This run uses the IHP SG13G2 PDK with a modified .lib file. The gates' delay, capacitance and power values were changed, so the results differ from those of the original IHP SG13G2. The other PDK files (.lef, .gds, wire RC) are unchanged.

==> config.mk <==
export PLATFORM = ihp-sg13g2
export DESIGN_NAME = pipe_skid_latch
export DESIGN_NICKNAME = d
export VERILOG_FILES = /design/src/rtl/pipe_pkg.sv /design/src/rtl/pipe_skid_latch.sv
export SDC_FILE = /design/constraint.sdc
export NUM_CORES = 1
export LEC_CHECK = 0
export BUFFER_PORTS_ARGS = -buffer_cell sg13g2_buf_1
export CORE_MARGIN = 20
export CORE_UTILIZATION = 52
export CTS_BUF_LIST = sg13g2_buf_8
export DETAILED_ROUTE_END_ITERATION = 6
export GPL_TIMING_DRIVEN = 0
export LIB_FILES = /design/modified/sg13g2_stdcell_typ_1p20V_25C.lib
export PLACE_DENSITY_LB_ADDON = 0.25
export REMOVE_ABC_BUFFERS = 1
export SYNTH_ARGS = -nofsm -noshare
export SYNTH_HDL_FRONTEND = slang
export SYNTH_SLANG_ARGS = --single-unit
==> constraint.sdc <==
create_clock -name CLK -period 1.8 [get_ports CLK]
set_clock_uncertainty 0.1 [all_clocks]
set_input_delay 0.18 -clock CLK [delete_from_list [all_inputs] [get_ports CLK]]
set_output_delay 0.18 -clock CLK [all_outputs]
set_load 0.005 [all_outputs]
==> src/rtl/pipe_pkg.sv <==
// Shared pipeline definitions: latch state encoding, default widths and
// per-stage payload layouts that are cast to DATA_W at each latch instance.
package pipe_pkg;

  localparam int PIPE_DATA_W = 64;
  localparam int PIPE_CNT_W  = 16;

  typedef enum logic [1:0] {
    EMPTY = 2'd0,
    FULL  = 2'd1,
    SKID  = 2'd2
  } latch_state_t;

  typedef struct packed {
    logic [31:0] pc;
    logic [31:0] instr;
  } if_id_t;

  typedef struct packed {
    logic [7:0]  ctrl;
    logic [4:0]  rd;
    logic [18:0] imm;
    logic [31:0] pc;
  } id_ex_t;

  typedef struct packed {
    logic [7:0]  ctrl;
    logic [4:0]  rd;
    logic [18:0] rsvd;
    logic [31:0] alu_res;
  } ex_mem_t;

  typedef struct packed {
    logic [7:0]  ctrl;
    logic [4:0]  rd;
    logic [18:0] rsvd;
    logic [31:0] wb_data;
  } mem_wb_t;

endpackage

==> src/rtl/pipe_skid_latch.sv <==
// Inter-stage valid/ready latch with a two-entry skid buffer, flush, global
// freeze and a saturating stall-cycle counter.
//   state | meaning
//   EMPTY | nothing held, out_valid low
//   FULL  | one entry in main reg, can still accept
//   SKID  | main and skid regs both held, in_ready low
module pipe_skid_latch
  import pipe_pkg::*;
#(
  parameter int DATA_W = PIPE_DATA_W,
  parameter int CNT_W  = PIPE_CNT_W
) (
  input  logic              CLK,
  input  logic              RST,
  input  logic              enable,
  input  logic              flush,
  input  logic              in_valid,
  input  logic [DATA_W-1:0] in_data,
  output logic              in_ready,
  output logic              out_valid,
  output logic [DATA_W-1:0] out_data,
  input  logic              out_ready,
  output logic [CNT_W-1:0]  stall_cnt
);

  latch_state_t      state, state_nxt;
  logic [DATA_W-1:0] main_q, main_nxt;
  logic [DATA_W-1:0] skid_q, skid_nxt;
  logic [CNT_W-1:0]  cnt_q, cnt_nxt;
  logic              accept, consume, stall;

  // Handshake outputs come from the state register only, so in_ready never
  // depends combinationally on out_ready.
  assign in_ready  = enable & (state != SKID);
  assign out_valid = enable & (state != EMPTY);
  assign accept    = in_valid & in_ready;
  assign consume   = out_valid & out_ready;
  assign stall     = out_valid & ~out_ready;
  assign out_data  = main_q;
  assign stall_cnt = cnt_q;

  always_comb begin
    state_nxt = state;
    main_nxt  = main_q;
    skid_nxt  = skid_q;
    cnt_nxt   = (stall && (cnt_q != '1)) ? cnt_q + CNT_W'(1) : cnt_q;

    if (flush) begin
      state_nxt = EMPTY;
    end else if (enable) begin
      case (state)
        EMPTY: begin
          if (accept) begin
            state_nxt = FULL;
            main_nxt  = in_data;
          end
        end
        FULL: begin
          if (accept && consume) begin
            main_nxt = in_data;
          end else if (accept) begin
            state_nxt = SKID;
            skid_nxt  = in_data;
          end else if (consume) begin
            state_nxt = EMPTY;
          end
        end
        SKID: begin
          if (consume) begin
            state_nxt = FULL;
            main_nxt  = skid_q;
          end
        end
        default: state_nxt = EMPTY;
      endcase
    end
  end

  always_ff @(posedge CLK) begin
    if (RST) begin
      state  <= EMPTY;
      main_q <= '0;
      skid_q <= '0;
      cnt_q  <= '0;
    end else begin
      state  <= state_nxt;
      main_q <= main_nxt;
      skid_q <= skid_nxt;
      cnt_q  <= cnt_nxt;
    end
  end

endmodule

==> ihp-sg13g2_excerpts/config.mk <==
# Excerpt of ihp-sg13g2/config.mk
# A value set with ?= is a default, which the design's own settings replace.
export DONT_USE_CELLS += \
sg13g2_lgcp_1 \
sg13g2_sighold \
sg13g2_slgcp_1 \
sg13g2_dfrbp_2
export MIN_ROUTING_LAYER    ?= Metal2
export MAX_ROUTING_LAYER    ?= Metal5
==> ihp-sg13g2_excerpts/tech.lef <==
# Excerpt of ihp-sg13g2/lef/sg13g2_tech.lef
LAYER Metal1
  TYPE ROUTING ;
  DIRECTION HORIZONTAL ;
  PITCH 0.42 ;
  WIDTH 0.16 ;
END Metal1
LAYER Metal2
  TYPE ROUTING ;
  DIRECTION VERTICAL ;
  PITCH 0.48 ;
  WIDTH 0.20 ;
END Metal2
LAYER Metal3
  TYPE ROUTING ;
  DIRECTION HORIZONTAL ;
  PITCH 0.42 ;
  WIDTH 0.20 ;
END Metal3
LAYER Metal4
  TYPE ROUTING ;
  DIRECTION VERTICAL ;
  PITCH 0.48 ;
  WIDTH 0.20 ;
END Metal4
LAYER Metal5
  TYPE ROUTING ;
  DIRECTION HORIZONTAL ;
  PITCH 0.42 ;
  WIDTH 0.20 ;
END Metal5
# Excerpt of ihp-sg13g2/lef/sg13g2_stdcell.lef
SITE CoreSite
  CLASS CORE ;
  SIZE 0.48 BY 3.78 ;
END CoreSite
==> ihp-sg13g2_excerpts/setRC.tcl <==
# Excerpt of ihp-sg13g2/setRC.tcl
# kohm/um and pF/um, for estimates until the routed wires are extracted.
set_layer_rc -layer Metal2 -resistance 2.53519E-03 -capacitance 1.69121E-04
set_layer_rc -layer Metal3 -resistance 1.54329E-03 -capacitance 1.82832E-04
set_layer_rc -layer Metal4 -resistance 6.31424E-04 -capacitance 1.66454E-04
set_layer_rc -layer Metal5 -resistance 6.84051E-04 -capacitance 8.57431E-05
set_wire_rc -signal -resistance 2.07259E-03 -capacitance 1.73072E-04
set_wire_rc -clock -resistance 2.48603E-03 -capacitance 1.44812E-04
==> ihp-sg13g2_excerpts/modified/cells.lib <==
/* modified .lib (not the original values) */
/* An excerpt, not the whole library; the values are the modified ones that the flow read. Cells:
   for some kinds of gate, the type with the most total area after synthesis of the first run. Some
   cells of the worst setup path after synthesis of the first run are included. Some of that path's
   arcs have their delay table, with only the index points near the path's slews and loads. Further
   tables are examples, with their first few index points only. Other cells, attributes and tables
   are omitted. */
/* /design/modified/sg13g2_stdcell_typ_1p20V_25C.lib (modified) */
library (sg13g2_stdcell_typ_1p20V_25C) {
  delay_model : table_lookup;
  capacitive_load_unit (1,pf);
  leakage_power_unit : "1pW";
  time_unit : "1ns";
  voltage_unit : "1V";
  nom_voltage : 1.2;
  power_lut_template (POWER_7x7ds1) {
    variable_1 : input_transition_time;
    variable_2 : total_output_net_capacitance;
  }
  lu_table_template (TIMING_DELAY_7x7ds1) {
    variable_1 : input_net_transition;
    variable_2 : total_output_net_capacitance;
  }
  power_lut_template (passive_POWER_7x1ds1) {
    variable_1 : input_transition_time;
  }
  cell (sg13g2_a21oi_1) {
    area : 9.072;
    cell_leakage_power : 103.029;
    pin (Y) {
      direction : "output";
      function : "!((A1*A2)+B1)";
      timing () {
        related_pin : "A2";
        timing_sense : negative_unate;
        timing_type : combinational;
        cell_fall (TIMING_DELAY_7x7ds1) {
          index_1 ("0.0186, 0.0966");
          index_2 ("0.001, 0.0234");
          values ( \
            "0.071274, 0.225336", \
            "0.118216, 0.2862" \
          );
        }
      }
      internal_power () {
        related_pin : "B1";
        rise_power (POWER_7x7ds1) {
          index_1 ("0.0186, 0.0966, 0.174");
          index_2 ("0.001, 0.0234");
          values ( \
            "0.00306464, 0.00367611", \
            "0.00298341, 0.00333601", \
            "0.00319386, 0.0032314" \
          );
        }
      }
    }
    pin (A1) {
      direction : "input";
      capacitance : 0.00253169;
    }
    pin (A2) {
      direction : "input";
      capacitance : 0.00256157;
    }
    pin (B1) {
      direction : "input";
      capacitance : 0.00241776;
    }
  }
  cell (sg13g2_and2_1) {
    area : 9.072;
    cell_leakage_power : 92.1987;
    pin (X) {
      direction : "output";
      function : "(A*B)";
      timing () {
        related_pin : "A";
        timing_sense : positive_unate;
        timing_type : combinational;
        cell_rise (TIMING_DELAY_7x7ds1) {
          index_1 ("0.0186, 0.0966, 0.174");
          index_2 ("0.001, 0.0234, 0.039");
          values ( \
            "0.109391, 0.222885, 0.294995", \
            "0.162504, 0.277604, 0.349589", \
            "0.197358, 0.313822, 0.386179" \
          );
        }
      }
    }
    pin (A) {
      direction : "input";
      capacitance : 0.00272054;
    }
    pin (B) {
      direction : "input";
      capacitance : 0.00271365;
    }
  }
  cell (sg13g2_buf_8) {
    area : 23.5872;
    cell_leakage_power : 367.126;
    pin (X) {
      direction : "output";
      function : "A";
      timing () {
        related_pin : "A";
        timing_sense : positive_unate;
        timing_type : combinational;
        cell_rise (TIMING_DELAY_7x7ds1) {
          index_1 ("0.0966, 0.174, 0.3294");
          index_2 ("0.001, 0.1872");
          values ( \
            "0.177052, 0.316944", \
            "0.223542, 0.367144", \
            "0.290765, 0.442802" \
          );
        }
      }
    }
    pin (A) {
      direction : "input";
      capacitance : 0.0110499;
    }
  }
  cell (sg13g2_dfrbpq_1) {
    area : 48.9888;
    cell_leakage_power : 377.782;
    pin (Q) {
      direction : "output";
      function : "IQ";
      timing () {
        related_pin : "CLK";
        timing_sense : non_unate;
        timing_type : rising_edge;
        cell_fall (TIMING_DELAY_7x7ds1) {
          index_1 ("0.0186, 0.0966, 0.174");
          index_2 ("0.001, 0.0234");
          values ( \
            "0.158914, 0.215392", \
            "0.197651, 0.254259", \
            "0.223692, 0.28027" \
          );
        }
      }
    }
    pin (CLK) {
      direction : "input";
      capacitance : 0.00362828;
      internal_power () {
        rise_power (passive_POWER_7x1ds1) {
          index_1 ("0.0186, 0.0966");
          values ( \
            "0.0165702, 0.0159907" \
          );
        }
      }
    }
    pin (D) {
      direction : "input";
      capacitance : 0.0018597;
    }
    pin (RESET_B) {
      direction : "input";
      capacitance : 0.00666352;
    }
    ff (IQ,IQN) {
      clear : "RESET_B'";
      clocked_on : "CLK";
      next_state : "D";
    }
  }
  cell (sg13g2_inv_1) {
    area : 5.4432;
    cell_leakage_power : 59.853;
    pin (Y) {
      direction : "output";
      function : "!(A)";
      timing () {
        related_pin : "A";
        timing_sense : negative_unate;
        timing_type : combinational;
        cell_rise (TIMING_DELAY_7x7ds1) {
          index_1 ("0.0186, 0.0966");
          index_2 ("0.001, 0.0234, 0.039");
          values ( \
            "0.0275567, 0.113762, 0.171704", \
            "0.0533768, 0.170688, 0.230938" \
          );
        }
      }
    }
    pin (A) {
      direction : "input";
      capacitance : 0.0031542;
    }
  }
  cell (sg13g2_mux2_1) {
    area : 18.144;
    cell_leakage_power : 162.584;
    pin (X) {
      direction : "output";
      function : "(!S*A0)+(S*A1)";
      timing () {
        related_pin : "A0";
        timing_sense : positive_unate;
        timing_type : combinational;
        cell_rise (TIMING_DELAY_7x7ds1) {
          index_1 ("0.0186, 0.0966, 0.174");
          index_2 ("0.001, 0.0234, 0.039");
          values ( \
            "0.080873, 0.153164, 0.198604", \
            "0.117227, 0.189858, 0.235397", \
            "0.141965, 0.215511, 0.261196" \
          );
        }
      }
    }
    pin (A0) {
      direction : "input";
      capacitance : 0.00294738;
    }
    pin (A1) {
      direction : "input";
      capacitance : 0.00305769;
    }
    pin (S) {
      direction : "input";
      capacitance : 0.00535333;
    }
  }
  cell (sg13g2_nand2_1) {
    area : 7.2576;
    cell_leakage_power : 69.0588;
    pin (Y) {
      direction : "output";
      function : "!(A*B)";
    }
    pin (A) {
      direction : "input";
      capacitance : 0.00349198;
    }
    pin (B) {
      direction : "input";
      capacitance : 0.00360353;
    }
  }
  cell (sg13g2_nand2b_1) {
    area : 9.072;
    pin (Y) {
      direction : "output";
      function : "!(!A_N*B)";
      timing () {
        related_pin : "A_N";
        timing_sense : positive_unate;
        timing_type : combinational;
        cell_fall (TIMING_DELAY_7x7ds1) {
          index_1 ("0.0186, 0.0966, 0.174");
          index_2 ("0.001, 0.0234, 0.039");
          values ( \
            "0.0620238, 0.157099, 0.220537", \
            "0.0939095, 0.189572, 0.253163", \
            "0.113692, 0.209648, 0.273241" \
          );
        }
      }
    }
    pin (A_N) {
      direction : "input";
      capacitance : 0.00271304;
    }
    pin (B) {
      direction : "input";
      capacitance : 0.0036607;
    }
  }
  cell (sg13g2_nor3_1) {
    area : 9.072;
    cell_leakage_power : 95.0841;
    pin (Y) {
      direction : "output";
      function : "!(A+B+C)";
      timing () {
        related_pin : "B";
        timing_sense : negative_unate;
        timing_type : combinational;
        cell_rise (TIMING_DELAY_7x7ds1) {
          index_1 ("0.0186, 0.0966, 0.174");
          index_2 ("0.001, 0.0234");
          values ( \
            "0.074182, 0.280972", \
            "0.100342, 0.31085", \
            "0.11692, 0.338138" \
          );
        }
      }
      internal_power () {
        related_pin : "C";
        rise_power (POWER_7x7ds1) {
          index_1 ("0.0186, 0.0966, 0.174");
          index_2 ("0.001, 0.0234");
          values ( \
            "0.00380574, 0.00422437", \
            "0.00363279, 0.00394952", \
            "0.00378367, 0.00387807" \
          );
        }
      }
    }
    pin (A) {
      direction : "input";
      capacitance : 0.00382394;
    }
    pin (B) {
      direction : "input";
      capacitance : 0.00383827;
    }
    pin (C) {
      direction : "input";
      capacitance : 0.00368143;
    }
  }
  cell (sg13g2_o21ai_1) {
    area : 9.072;
    cell_leakage_power : 112.71;
    pin (Y) {
      direction : "output";
      function : "!((A1+A2)*B1)";
      timing () {
        related_pin : "A2";
        timing_sense : negative_unate;
        timing_type : combinational;
        cell_rise (TIMING_DELAY_7x7ds1) {
          index_1 ("0.0186, 0.0966");
          index_2 ("0.001, 0.0234");
          values ( \
            "0.0807076, 0.298582", \
            "0.121298, 0.347749" \
          );
        }
      }
    }
    pin (A1) {
      direction : "input";
      capacitance : 0.00296696;
    }
    pin (A2) {
      direction : "input";
      capacitance : 0.00293973;
    }
    pin (B1) {
      direction : "input";
      capacitance : 0.00282447;
    }
  }
  cell (sg13g2_or4_1) {
    area : 14.5152;
    cell_leakage_power : 67.0189;
    pin (X) {
      direction : "output";
      function : "(A+B+C+D)";
      timing () {
        related_pin : "A";
        timing_sense : positive_unate;
        timing_type : combinational;
        cell_rise (TIMING_DELAY_7x7ds1) {
          index_1 ("0.0186, 0.0966, 0.174");
          index_2 ("0.001, 0.0234, 0.039");
          values ( \
            "0.105378, 0.214018, 0.282947", \
            "0.172583, 0.280984, 0.349936", \
            "0.219022, 0.32935, 0.398051" \
          );
        }
      }
    }
    pin (A) {
      direction : "input";
      capacitance : 0.00336421;
    }
    pin (B) {
      direction : "input";
      capacitance : 0.0032463;
    }
    pin (C) {
      direction : "input";
      capacitance : 0.00320371;
    }
    pin (D) {
      direction : "input";
      capacitance : 0.00309698;
    }
  }
  cell (sg13g2_tiehi) {
    area : 7.2576;
    cell_leakage_power : 43.5496;
    pin (L_HI) {
      direction : "output";
      function : "1";
    }
  }
  cell (sg13g2_xor2_1) {
    area : 14.5152;
    cell_leakage_power : 203.299;
    pin (X) {
      direction : "output";
      function : "(A^B)";
      timing () {
        related_pin : "A";
        timing_sense : non_unate;
        timing_type : combinational;
        cell_rise (TIMING_DELAY_7x7ds1) {
          index_1 ("0.0186, 0.0966");
          index_2 ("0.001, 0.0234");
          values ( \
            "0.0710587, 0.230707", \
            "0.105681, 0.270758" \
          );
        }
      }
    }
    pin (A) {
      direction : "input";
      capacitance : 0.00603253;
    }
    pin (B) {
      direction : "input";
      capacitance : 0.00539239;
    }
  }
}
Results with the modified .lib:
* The excerpt's cells in the synthesized netlist of the first run
Cells by type:
- dfrbpq_1 | number 146, area of all instances 7152.4 um^2
- a21oi_1 | number 142, area of all instances 1288.2 um^2
- nor3_1 | number 138, area of all instances 1251.9 um^2
- mux2_1 | number 68, area of all instances 1233.8 um^2
- nand2_1 | number 132, area of all instances 958.0 um^2
- buf_8 | number 32, area of all instances 754.8 um^2
- o21ai_1 | number 10, area of all instances 90.7 um^2
- or4_1 | number 4, area of all instances 58.1 um^2
- inv_1 | number 10, area of all instances 54.4 um^2
- and2_1 | number 4, area of all instances 36.3 um^2
- nand2b_1 | number 3, area of all instances 27.2 um^2
- xor2_1 | number 1, area of all instances 14.5 um^2
- tiehi | number 1, area of all instances 7.3 um^2
- other types (19) | number 89, area of all instances 865.4 um^2
- all cells | number 780, area of all instances 13793.0 um^2

* Cell delays on the worst setup path before layout of the first run
OpenSTA, ideal clock, no wires.
Launch: kind reg2reg, launch clock arrival 0.0000 ns
Arc by arc:
- dfrbpq_1 | timing arc CLK->Q, transitions rise->fall, input slew 0.0000 ns, fanout 3, load capacitance 0.0174 pF, arc delay 0.1909 ns
- buf_8 | timing arc A->X, transitions fall->fall, input slew 0.0633 ns, fanout 10, load capacitance 0.0378 pF, arc delay 0.1841 ns
- nand2b_1 | timing arc A_N->Y, transitions fall->fall, input slew 0.0586 ns, fanout 1, load capacitance 0.0028 pF, arc delay 0.0859 ns
- o21ai_1 | timing arc A2->Y, transitions fall->rise, input slew 0.0328 ns, fanout 1, load capacitance 0.0112 pF, arc delay 0.1884 ns
- buf_8 | timing arc A->X, transitions rise->rise, input slew 0.2022 ns, fanout 10, load capacitance 0.0778 pF, arc delay 0.2956 ns
- buf_8 | timing arc A->X, transitions rise->rise, input slew 0.1095 ns, fanout 10, load capacitance 0.0260 pF, arc delay 0.2037 ns
- a21oi_1 | timing arc A2->Y, transitions rise->fall, input slew 0.0577 ns, fanout 1, load capacitance 0.0038 pF, arc delay 0.1153 ns
- nor3_1 | timing arc B->Y, transitions fall->rise, input slew 0.0990 ns, fanout 1, load capacitance 0.0018 pF, arc delay 0.1088 ns
End of the path: arrival 1.3727 ns, required time 1.5594 ns, setup slack 0.1867 ns

Results with the modified .lib:
==> results.py, run 1 <==
metrics = {
    "sta": {
        "rsz0062_at_grt": "yes",
        "hold_viol": 0,
        "fanout_violations": 1,
        "tightestPinTransition_ps": 594,
        "slew_viol_final": 0,
        "fmax_ghz": 0.459,
        "finalCriticalPeriod_ps": 2180,
        "period_share_pct": 121,
        "maxSlewHeadroom_pct": 76.3,
        "tns_ps": -27870,
        "postLayoutSetupSlackWorst_ps": -379,
        "finalSetupViolations": 140,
    },
    "synth": {
        "yosysUniqueCellTypes": 32,
        "synth_seq_cells": 146,
        "syn-cell-area_um2": 13800,
        "avgSynthCellArea_um2": 17.7,
        "synth-seq-area-share_pct": 51.9,
        "yosys_warnings": 1,
        "syn_inst": 780,
    },
    "die": {
        "core-area_um2": 25800,
        "row_count": 42,
        "die-area_um2": 41200,
        "dieHeight_um": 203,
        "start_util_pct": 53.6,
        "fp.dieW_um": 203,
        "ios": 152,
        "tap-cell-count": 0,
    },
    "global_routing": {
        "first_global_vias": 7538,
        "grt_pass1_wl_um": 55900,
        "grt_use_metal4_pct": 0.0214,
        "gr-usage-metal3_pct": 16.3,
        "grt_max_degree": 17,
        "grt-busiest-layer": "Metal2",
        "gr-usage-all-layers_pct": 11.7,
        "antenna_found_initial": 0,
        "overflow": 0,
        "use_metal2_pct": 32.5,
    },
    "routing": {
        "drc_errors": 0,
        "ant_nets": 0,
        "vias": 8150,
        "first_pass_iters": 5,
        "wl_um": 42400,
        "drt_iter0_drc": 630,
        "wl_per_cell_um": 33.0,
        "viasPerCell": 6.33,
    },
    "worst_setup_path": {
        "cp_data_required_time_ps": 1520,
        "crit_start": "state[0]$_SDFFE_PP0P_",
        "r2r-start": "state[0]$_SDFFE_PP0P_",
        "critPathCaptureType": "primary output",
        "timing.rr.end": "skid_q[2]$_SDFFE_PP0P_",
        "r2r_slack_ps": -340,
        "arrival_ps": 1900,
        "crit_type": "flip-flop to primary output",
        "rr_worst_depth": 8,
        "start_kind": "flip-flop",
        "path_max_fanout": 7,
    },
    "cts": {
        "numCtsBuffers": 49,
        "htree_num_levels": 5,
        "cts_buffer_depth": 3,
        "clk_latency_ps": 720,
        "cts_tree": "built",
        "clock-root-buffer": "buf_8",
        "clkTransAtPathRegs_ps": 50,
        "clock_sinks": 146,
    },
    "pwr": {
        "switchingPower_mw": 1.83,
        "seqPwrFrac_pct": 59.1,
        "p_int_mw": 9.52,
        "clock_power_share_pct": 33.3,
        "sw_frac_of_total_pct": 16.1,
        "power-per-cell-area_nw_per_um2": 514,
        "leakage_nw": 331,
        "p_total_mw": 11.3,
        "p_comb_share_pct": 7.7,
        "vdd_drop_max_mv": 6.59,
    },
    "worst_hold_path": {
        "worstHoldPathCells": 5,
        "worstHoldPathType": "input port to flip-flop",
        "hp-start": "in_valid",
        "min_to": "state[0]$_SDFFE_PP0P_",
    },
    "place": {
        "place_hpwl_um": 23900,
        "dp_slack_ps": -2080,
        "place.port_buffers": 151,
        "gp_congestion": 0.562,
    },
    "cells_and_area": {
        "nFillCells": 717,
        "n_antenna_cell": 0,
        "final_net_count": 1345,
        "area_growth_pct": 60.1,
        "drive_gt1_share_pct": 34.3,
    },
    "status": {
        "violations": "max-fanout violations, negative setup slack",
        "status": "complete, but fails checks",
    },
    "job": {
        "drv_cap": 0,
    },
}
-- per-layer routing --
metal	part of all wire, %	wire, um
Metal2	56	23700
Metal5	0.045	19
Metal3	37	15700
Metal4	7.1	3030
-- critical path: stages (launching register included) --
cell	delay (ps)
dfrbpq_2	210
buf_8	160
nand2b_2	160
buf_8	210
buf_16	160
and2_1	120
buf_1	160
-- state kept, by name, summed over array words and instances (netlist names) --
signal and flops:
out_data 64, skid_q 64, stall_cnt 16, state 2
-- cells by family (layout without fill, tap and decap cells) --
logic type / Yosys count / after routing / share of synthesized area, %
AO/OA/AOI/OAI: 158 / 158 / 10.6
XOR/XNOR: 1 / 1 / 0.105
buffers and inverters: 81 / 443 / 8.22
flip-flops: 146 / 146 / 51.9
multiplexers: 68 / 68 / 8.95
other: 1 / 146 / 0.0526
AND/OR/NAND/NOR: 325 / 325 / 20.3
-- power groups by stage --
stage          clock network [mW]  logic, mW  registers (mW)
2_1_floorplan                   0      0.227            6.81
3_3_place_gp                    0      0.437            6.81
3_5_place_dp                    0      0.459            6.81
4_1_cts                      3.71      0.707            6.70
5_1_grt                      3.93      0.914            6.70
6_report                     3.78      0.870            6.70
-- worst max-delay path by stage --
stage                                endpoint  slack, ps  cells after the start
floorplan            out_data[0]$_SDFFE_PP0P_      -1630                      4
global placement    out_data[50]$_SDFFE_PP0P_      -4120                      5
detailed placement    skid_q[48]$_SDFFE_PP0P_      -2080                     11
CTS                                  in_ready       -430                      6
global route                         in_ready       -510                      6
finish                               in_ready       -380                      6
-- timing repair --
action                                  4_1_cts  5_1_grt
gates resized for setup                     337      201
endpoints found under the setup margin      145      145
hold buffers                                 68        0
pin swaps                                   139      123
endpoints found under the hold margin       130        0
setup buffers                                23       22
-- metrics by stage --
step | hold WS, ps | std cells | cell area [um^2] | utilization [%]
floorplan | 139 | 854 | 13800 | -
global placement | 233 | 1005 | 14900 | 57.7
detailed placement | 239 | 1119 | 15700 | 60.9
CTS | 8.33 | 1270 | 20500 | 79.4
global route | 37.6 | 1287 | 22100 | 85.7
finish | 77.5 | 1287 | 22100 | 85.7
-- layout make-up --
type,instances,area (um^2),area share [%]
flip-flops and latches,146,7160,32.4
multi-input cells,552,7070,32.0
repair buffers,370,5510,24.9
clock buffers,49,1160,5.23
tie cells,146,1060,4.80
clock inverters,14,76.2,0.345
inverters,10,56.2,0.255
-- layout by cell type (no fill, tap or decap), drive strengths merged, types with 5 or more instances in the layout --
cell / synthesis / layout
buf: 71 / 351
tiehi: 1 / 146
dfrbpq: 146 / 146
a21oi: 142 / 142
nor3: 139 / 139
nand2: 132 / 132
mux2: 68 / 68
dlygate4sd3: 0 / 68
inv: 10 / 24
nor2: 12 / 12
o21ai: 10 / 10
nor2b: 9 / 9
nand4: 6 / 6
nand2b: 5 / 5
-- synthesized netlist by cell type --
cell,number,area (um^2)
or3_2,1,14.5
nor3_1,138,1250
and3_1,1,12.7
or4_1,4,58.1
inv_1,10,54.4
nor4_2,2,43.5
nor4_1,2,21.8
a22oi_1,2,21.7
a21o_1,1,12.7
xor2_1,1,14.5
nand3b_1,2,25.4
mux2_1,68,1230
and4_1,2,29.0
or2_1,1,9.07
nor2b_1,9,81.6
a221oi_1,3,43.5
nor2_1,12,87.1
buf_4,2,29.0
and2_1,4,36.3
nor3_2,1,16.3
buf_2,15,136
nand2_1,132,958
buf_1,22,160
tiehi,1,7.26
a21oi_1,142,1290
buf_8,32,755
dfrbpq_1,146,7150
o21ai_1,10,90.7
nand3_1,3,27.2
nand2b_1,3,27.2
nand2b_2,2,29.0
nand4_1,6,65.3
Power figures use the tool's default switching activity.
==> run 2: changes to the inputs <==
--- a/config.mk
+++ b/config.mk
@@ -11,6 +11,7 @@
 export CTS_BUF_LIST = sg13g2_buf_8
 export DETAILED_ROUTE_END_ITERATION = 6
 export GPL_TIMING_DRIVEN = 0
+export HOLD_SLACK_MARGIN = 0.15
 export LIB_FILES = /design/modified/sg13g2_stdcell_typ_1p20V_25C.lib
 export PLACE_DENSITY_LB_ADDON = 0.25
 export REMOVE_ABC_BUFFERS = 1
Results with the modified .lib:
==> run 2 against run 1 <==
Compared with the run above: the flow still finishes with violations (max-fanout violations, negative setup slack); non-clock buffer count rose by 4; sequential cell count did not move; sequential power barely moved; count of clock-buffer cells in the layout did not move; global-route usage barely moved; largest cell class unchanged; register-to-register slack got worse by 110 ps; setup slack got worse by 73 ps; first-iteration DRC count fell by 5.7%; largest power group unchanged; maximum frequency fell by 3.2%; critical endpoint is now out_data[59]$_SDFFE_PP0P_.
==> results.py, run 2 (synthesized netlist as in run 1, its figures left out) <==
metrics = {
    "status": {
        "status": "complete, but fails checks",
        "violations": "max-fanout violations, negative setup slack",
    },
    "pwr": {
        "vdd_drop_max_mv": 7.35,
        "switchingPower_mw": 1.74,
        "p_comb_share_pct": 7.3,
        "seqPwrFrac_pct": 59.6,
        "clock_power_share_pct": 33.1,
        "p_int_mw": 9.50,
        "leakage_nw": 338,
        "sw_frac_of_total_pct": 15.5,
        "power-per-cell-area_nw_per_um2": 518,
    },
    "sta": {
        "tns_ps": -35830,
        "tightestPinTransition_ps": 591,
        "postLayoutSetupSlackWorst_ps": -452,
        "finalSetupViolations": 145,
        "maxSlewHeadroom_pct": 76.4,
        "finalCriticalPeriod_ps": 2250,
        "fanout_violations": 1,
        "holdWs_ps": 236,
        "period_share_pct": 125,
        "rsz0062_at_grt": "yes",
        "hold_viol": 0,
        "fmax_ghz": 0.444,
        "slew_viol_final": 0,
    },
    "job": {
        "drv_cap": 0,
    },
    "routing": {
        "dr_wl_metal4_um": 2780,
        "viasPerCell": 6.11,
        "drt_iter0_drc": 594,
        "wl_um": 40100,
        "wl_per_cell_um": 31.1,
        "dr_wl_metal3_um": 15300,
        "vias": 7894,
        "drc_errors": 0,
        "first_pass_iters": 5,
        "wl_metal2_um": 22000,
        "ant_nets": 0,
    },
    "die": {
        "fp.dieW_um": 203,
        "core-area_um2": 25800,
        "start_util_pct": 53.6,
        "ios": 152,
        "die-area_um2": 41200,
        "tap-cell-count": 0,
        "row_count": 42,
        "dieHeight_um": 203,
    },
    "cells_and_area": {
        "design_area_um2": 21700,
        "final_cell_mix": "buf_1 (213), tiehi (146), dfrbpq_1 (144)",
        "drive_gt1_share_pct": 30.2,
        "n_antenna_cell": 0,
        "stdcell_count": 1291,
        "final_net_count": 1349,
        "nFillCells": 769,
        "final_common_cell": "buf_1",
        "area_growth_pct": 57.4,
    },
    "worst_setup_path": {
        "slowest_delay_ps": 400,
        "start_kind": "flip-flop",
        "r2r-start": "state[0]$_SDFFE_PP0P_",
        "arrival_ps": 2720,
        "cp_cell_sequence": "buf_8 -> nand2b_2 -> buf_1 -> buf_8 -> buf_1 -> mux2_1 -> nor3_1 -> nor3_1",
        "crit_type": "flip-flop to flip-flop",
        "timing.rr.end": "out_data[59]$_SDFFE_PP0P_",
        "path_max_fanout": 7,
        "r2r_slack_ps": -450,
        "rr_worst_depth": 8,
        "path_buf_inv": 4,
        "cp_data_required_time_ps": 2270,
        "cp_slowest_cell": "buf_1",
        "critical-path-top-delay-family": "buffers and inverters",
        "critPathCaptureType": "flip-flop",
    },
    "cts": {
        "numCtsBuffers": 49,
        "cts_tree": "built",
        "htree_num_levels": 5,
        "clkTransAtPathRegs_ps": 60,
        "clock_sinks": 146,
        "clock-root-buffer": "buf_8",
        "cts_buffer_depth": 3,
        "clk_latency_ps": 710,
    },
    "global_routing": {
        "grt_max_degree": 17,
        "antenna_found_initial": 0,
        "first_global_vias": 7550,
        "gr-usage-all-layers_pct": 11.8,
        "grt_pass1_wl_um": 56000,
        "overflow": 0,
    },
    "worst_hold_path": {
        "worstHoldPathCells": 2,
        "hp-start": "out_data[6]$_SDFFE_PP0P_",
        "min_to": "out_data[6]$_SDFFE_PP0P_",
        "worstHoldPathType": "flip-flop to flip-flop",
    },
    "place": {
        "place_hpwl_um": 23900,
        "gp_congestion": 0.562,
        "place.port_buffers": 151,
        "dp.cells": 1119,
        "dp_slack_ps": -2080,
        "dpl_cell_area_um2": 15700,
    },
}
## run 2: changes by cell type in the layout (fill, tap and decap cells not counted), sizes merged
cell         delta
dlygate4sd2     +1
dlygate4sd3     +3
## run 2: worst max path at each step
| stage | start | end | slack [ps] | depth (start not counted) |
|---|---|---|---|---|
| after CTS | state[0]$_SDFFE_PP0P_ | in_ready | -440 | 6 |
| after global routing | state[0]$_SDFFE_PP0P_ | out_data[59]$_SDFFE_PP0P_ | -560 | 8 |
| after floorplan | state[0]$_SDFFE_PP0P_ | out_data[0]$_SDFFE_PP0P_ | -1630 | 4 |
| after detailed placement | out_ready | skid_q[48]$_SDFFE_PP0P_ | -2080 | 11 |
| final | state[0]$_SDFFE_PP0P_ | out_data[59]$_SDFFE_PP0P_ | -450 | 8 |
| after global placement | out_ready | out_data[50]$_SDFFE_PP0P_ | -4120 | 5 |
## run 2: per-stage QoR
step	power [mW]	utilization, %
4_1_cts	11.1	79.6
3_3_place_gp	7.25	57.7
3_5_place_dp	7.27	60.9
6_report	11.2	84.3
5_1_grt	11.4	84.3
2_1_floorplan	7.03	-
## run 2: final cells by class
| type | instances | area (um^2) | area share (%) |
|---|---|---|---|
| timing repair buffer | 374 | 5420 | 25.0 |
| clock inverter | 14 | 76.2 | 0.351 |
| multi-input combinational | 552 | 6780 | 31.2 |
| clock buffer | 49 | 1160 | 5.32 |
| tie | 146 | 1060 | 4.88 |
| inverter | 10 | 56.2 | 0.259 |
| sequential | 146 | 7160 | 33.0 |
## run 2: repair_timing
action                     4_1_cts  5_1_grt
cloned                           0        0
hold buffers                    70        2
pin swaps                      139      103
hold endpoints to repair       132        2
resized for setup              337      143
setup buffers                   23       21
setup endpoints to repair      145      145
## run 2: routing by layer
layer	up-vias	track usage, %	part of all wire, %
Metal3	421	16.3	38
Metal4	6	0.0214	6.9
Metal1	3719	-	-
Metal5	-	0	0.097
Metal2	3748	32.6	55
## run 2: power groups by stage
stage	clock, mW	sequential, mW	combinational [mW]
finish	3.72	6.70	0.817
global route	3.89	6.70	0.865
CTS	3.71	6.70	0.710
detailed placement	0	6.81	0.459
global placement	0	6.81	0.437
floorplan	0	6.81	0.227
## run 2: worst reg2reg max path, stage by stage (launching register included)
cell and delay (ps):
dfrbpq_2 220, buf_8 160, nand2b_2 120, buf_1 400
buf_8 330, buf_1 330, mux2_1 250, nor3_1 120
nor3_1 60
==> run 3: changes to the inputs <==
--- a/config.mk
+++ b/config.mk
@@ -6,9 +6,8 @@
 export NUM_CORES = 1
 export LEC_CHECK = 0
 export BUFFER_PORTS_ARGS = -buffer_cell sg13g2_buf_1
-export CORE_MARGIN = 20
+export CORE_MARGIN = 35
 export CORE_UTILIZATION = 52
-export CTS_BUF_LIST = sg13g2_buf_8
 export DETAILED_ROUTE_END_ITERATION = 6
 export GPL_TIMING_DRIVEN = 0
 export HOLD_SLACK_MARGIN = 0.15
Results with the modified .lib:
==> run 3 against run 2 <==
Compared with the run above: highest routed layer unchanged; maximum frequency shrank 1.6%; critical path type is now flip-flop to primary output; die area rose by 32%; critical endpoint is now in_ready; the flow still finishes with violations (max-fanout violations, negative setup slack); global-route usage decreased by 2.9 points; worst hold slack lost 31 ps; core utilization fell by 1.1 points; sequential share of layout area increased by 0.35 points; final area decreased by 1.0%; combinational power grew 1%; cell count unchanged; largest power group unchanged; total power is 10% higher.
==> results.py, run 3 (synthesized netlist as in run 1, its figures left out) <==
metrics = {
    "status": {
        "status": "complete, but fails checks",
        "violations": "max-fanout violations, negative setup slack",
    },
    "worst_setup_path": {
        "path_max_fanout": 4,
        "crit_type": "flip-flop to primary output",
        "cp_data_required_time_ps": 1520,
        "critical-path-top-delay-family": "buffers and inverters",
        "critPathCaptureType": "primary output",
        "start_kind": "flip-flop",
        "cp_slowest_cell": "dfrbpq_2",
        "arrival_ps": 2010,
        "path_buf_inv": 4,
        "cpMostUsedCell": "buf_8",
        "slowest_delay_ps": 220,
        "cp_cell_sequence": "buf_8 -> nand2b_2 -> buf_8 -> buf_8 -> and2_1 -> buf_2",
    },
    "cts": {
        "cts_tree": "built",
        "numCtsBuffers": 49,
        "cts_buffer_depth": 3,
        "clkTransAtPathRegs_ps": 60,
        "clock-root-buffer": "buf_8",
        "clk_latency_ps": 900,
        "htree_num_levels": 5,
        "clock_sinks": 146,
    },
    "global_routing": {
        "overflow": 0,
        "antenna_found_initial": 0,
        "grt_max_degree": 17,
        "grt_pass1_wl_um": 55800,
        "gr-usage-all-layers_pct": 8.90,
        "first_global_vias": 7496,
    },
    "cells_and_area": {
        "n_antenna_cell": 0,
        "nFillCells": 851,
        "final_net_count": 1349,
        "multi_input_area_um2": 6640,
        "area_growth_pct": 55.8,
        "final_cell_mix": "buf_1 (218), tiehi (146), dfrbpq_1 (143)",
        "design_area_um2": 21500,
        "final_core_util_pct": 83.2,
        "final_common_cell": "buf_1",
        "drive_gt1_share_pct": 27.6,
        "final-seq-area_um2": 7160,
    },
    "sta": {
        "slew_viol_final": 0,
        "maxSlewHeadroom_pct": 77.0,
        "period_share_pct": 127,
        "rsz0062_at_grt": "yes",
        "holdWs_ps": 205,
        "tightestPinTransition_ps": 577,
        "finalSetupViolations": 146,
        "fanout_violations": 1,
        "finalCriticalPeriod_ps": 2290,
        "tns_ps": -34380,
        "postLayoutSetupSlackWorst_ps": -489,
        "fmax_ghz": 0.437,
        "hold_viol": 0,
    },
    "die": {
        "die-area_um2": 54200,
        "dieHeight_um": 233,
        "ios": 152,
        "fp.dieW_um": 233,
        "start_util_pct": 53.4,
        "core-area_um2": 25800,
        "row_count": 42,
        "tap-cell-count": 0,
    },
    "routing": {
        "viasPerCell": 6.03,
        "wl_metal2_um": 23200,
        "wl_um": 41700,
        "dr_wl_metal3_um": 16100,
        "ant_nets": 0,
        "vias": 7782,
        "wl_per_cell_um": 32.3,
        "drc_errors": 0,
        "first_pass_iters": 5,
        "dr_wl_metal4_um": 2410,
        "drt_iter0_drc": 530,
    },
    "pwr": {
        "vdd_drop_max_mv": 9.76,
        "p_comb_share_pct": 6.7,
        "seqPwrFrac_pct": 53.9,
        "power-per-cell-area_nw_per_um2": 578,
        "clock_power_share_pct": 39.4,
        "switchingPower_mw": 1.93,
        "p_int_mw": 10.5,
        "leakage_nw": 339,
        "sw_frac_of_total_pct": 15.5,
    },
    "place": {
        "place_hpwl_um": 26400,
        "place.port_buffers": 151,
        "dpl_cell_area_um2": 15700,
        "gp_congestion": 0.517,
    },
    "job": {
        "drv_cap": 0,
    },
    "worst_hold_path": {
        "worstHoldPathType": "input port to flip-flop",
    },
}
[run 3: cell count changes in the layout (fill, tap and decap cells not counted), moves of 4 or more]
cell,before,now
buf_2,15,34
nand2_2,90,43
inv_1,23,10
nor3_2,65,69
nor3_1,74,70
buf_1,213,218
buf_8,81,66
a21oi_2,84,90
nand2_1,42,89
a21oi_1,58,52
[run 3: path summary, 6_finish.rpt]
kind / slack (ps) / depth (start not counted) / to / startpoint
worst min-delay path: 200 / 7 / out_data[57]$_SDFFE_PP0P_ / in_valid
worst min register to register: 230 / 2 / out_data[50]$_SDFFE_PP0P_ / out_data[50]$_SDFFE_PP0P_
worst max register to register: -450 / 9 / out_data[3]$_SDFFE_PP0P_ / state[0]$_SDFFE_PP0P_
worst max-delay path: -490 / 6 / in_ready / state[1]$_SDFFE_PP0P_
[run 3: layout make-up]
| cell class | count | area share [%] |
|---|---|---|
| clock buffer | 63 | 7.59 |
| inverter | 10 | 0.253 |
| multi-input combinational | 552 | 30.9 |
| sequential | 146 | 33.3 |
| tie | 146 | 4.93 |
| timing repair buffer | 374 | 23.0 |
[run 3: power by group through the flow]
| stage | Clock (mW) | Combinational, mW | Sequential [mW] |
|---|---|---|---|
| after floorplan | 0 | 0.227 | 6.81 |
| after global placement | 0 | 0.444 | 6.81 |
| after CTS | 4.85 | 0.695 | 6.70 |
| after detailed placement | 0 | 0.465 | 6.81 |
| after global routing | 5.06 | 0.878 | 6.70 |
| final | 4.89 | 0.826 | 6.70 |
[run 3: worst min-delay path, stage by stage]
cell	delay [ps]
buf_1	140
nand2b_1	60
o21ai_1	160
buf_8	270
buf_8	190
a21oi_2	120
nor3_1	50
[run 3: per-stage QoR]
stage	setup WS [ps]	power, mW	cells
after global placement	-4130	7.26	1005
final	-489	12.4	1291
after detailed placement	-2140	7.28	1120
after global routing	-582	12.6	1291
after CTS	-503	12.2	1283
after floorplan	-1630	7.03	854
[run 3: repair_timing]
| action | CTS | global route |
|---|---|---|
| pin swaps | 43 | 139 |
| endpoints found under the setup margin | 146 | 148 |
| resized for setup | 202 | 212 |
| hold buffers | 74 | 0 |
| setup buffers | 33 | 15 |
| hold endpoints to repair | 141 | 0 |
[run 3: per-layer routing]
layer / vias to the layer above / GRT usage [%] / part of all wire (%)
Metal1: 3713 / - / -
Metal2: 3699 / 23.8 / 56
Metal3: 365 / 12.9 / 39
Metal4: 5 / 0.0548 / 5.8
Metal5: - / 0 / 0.10
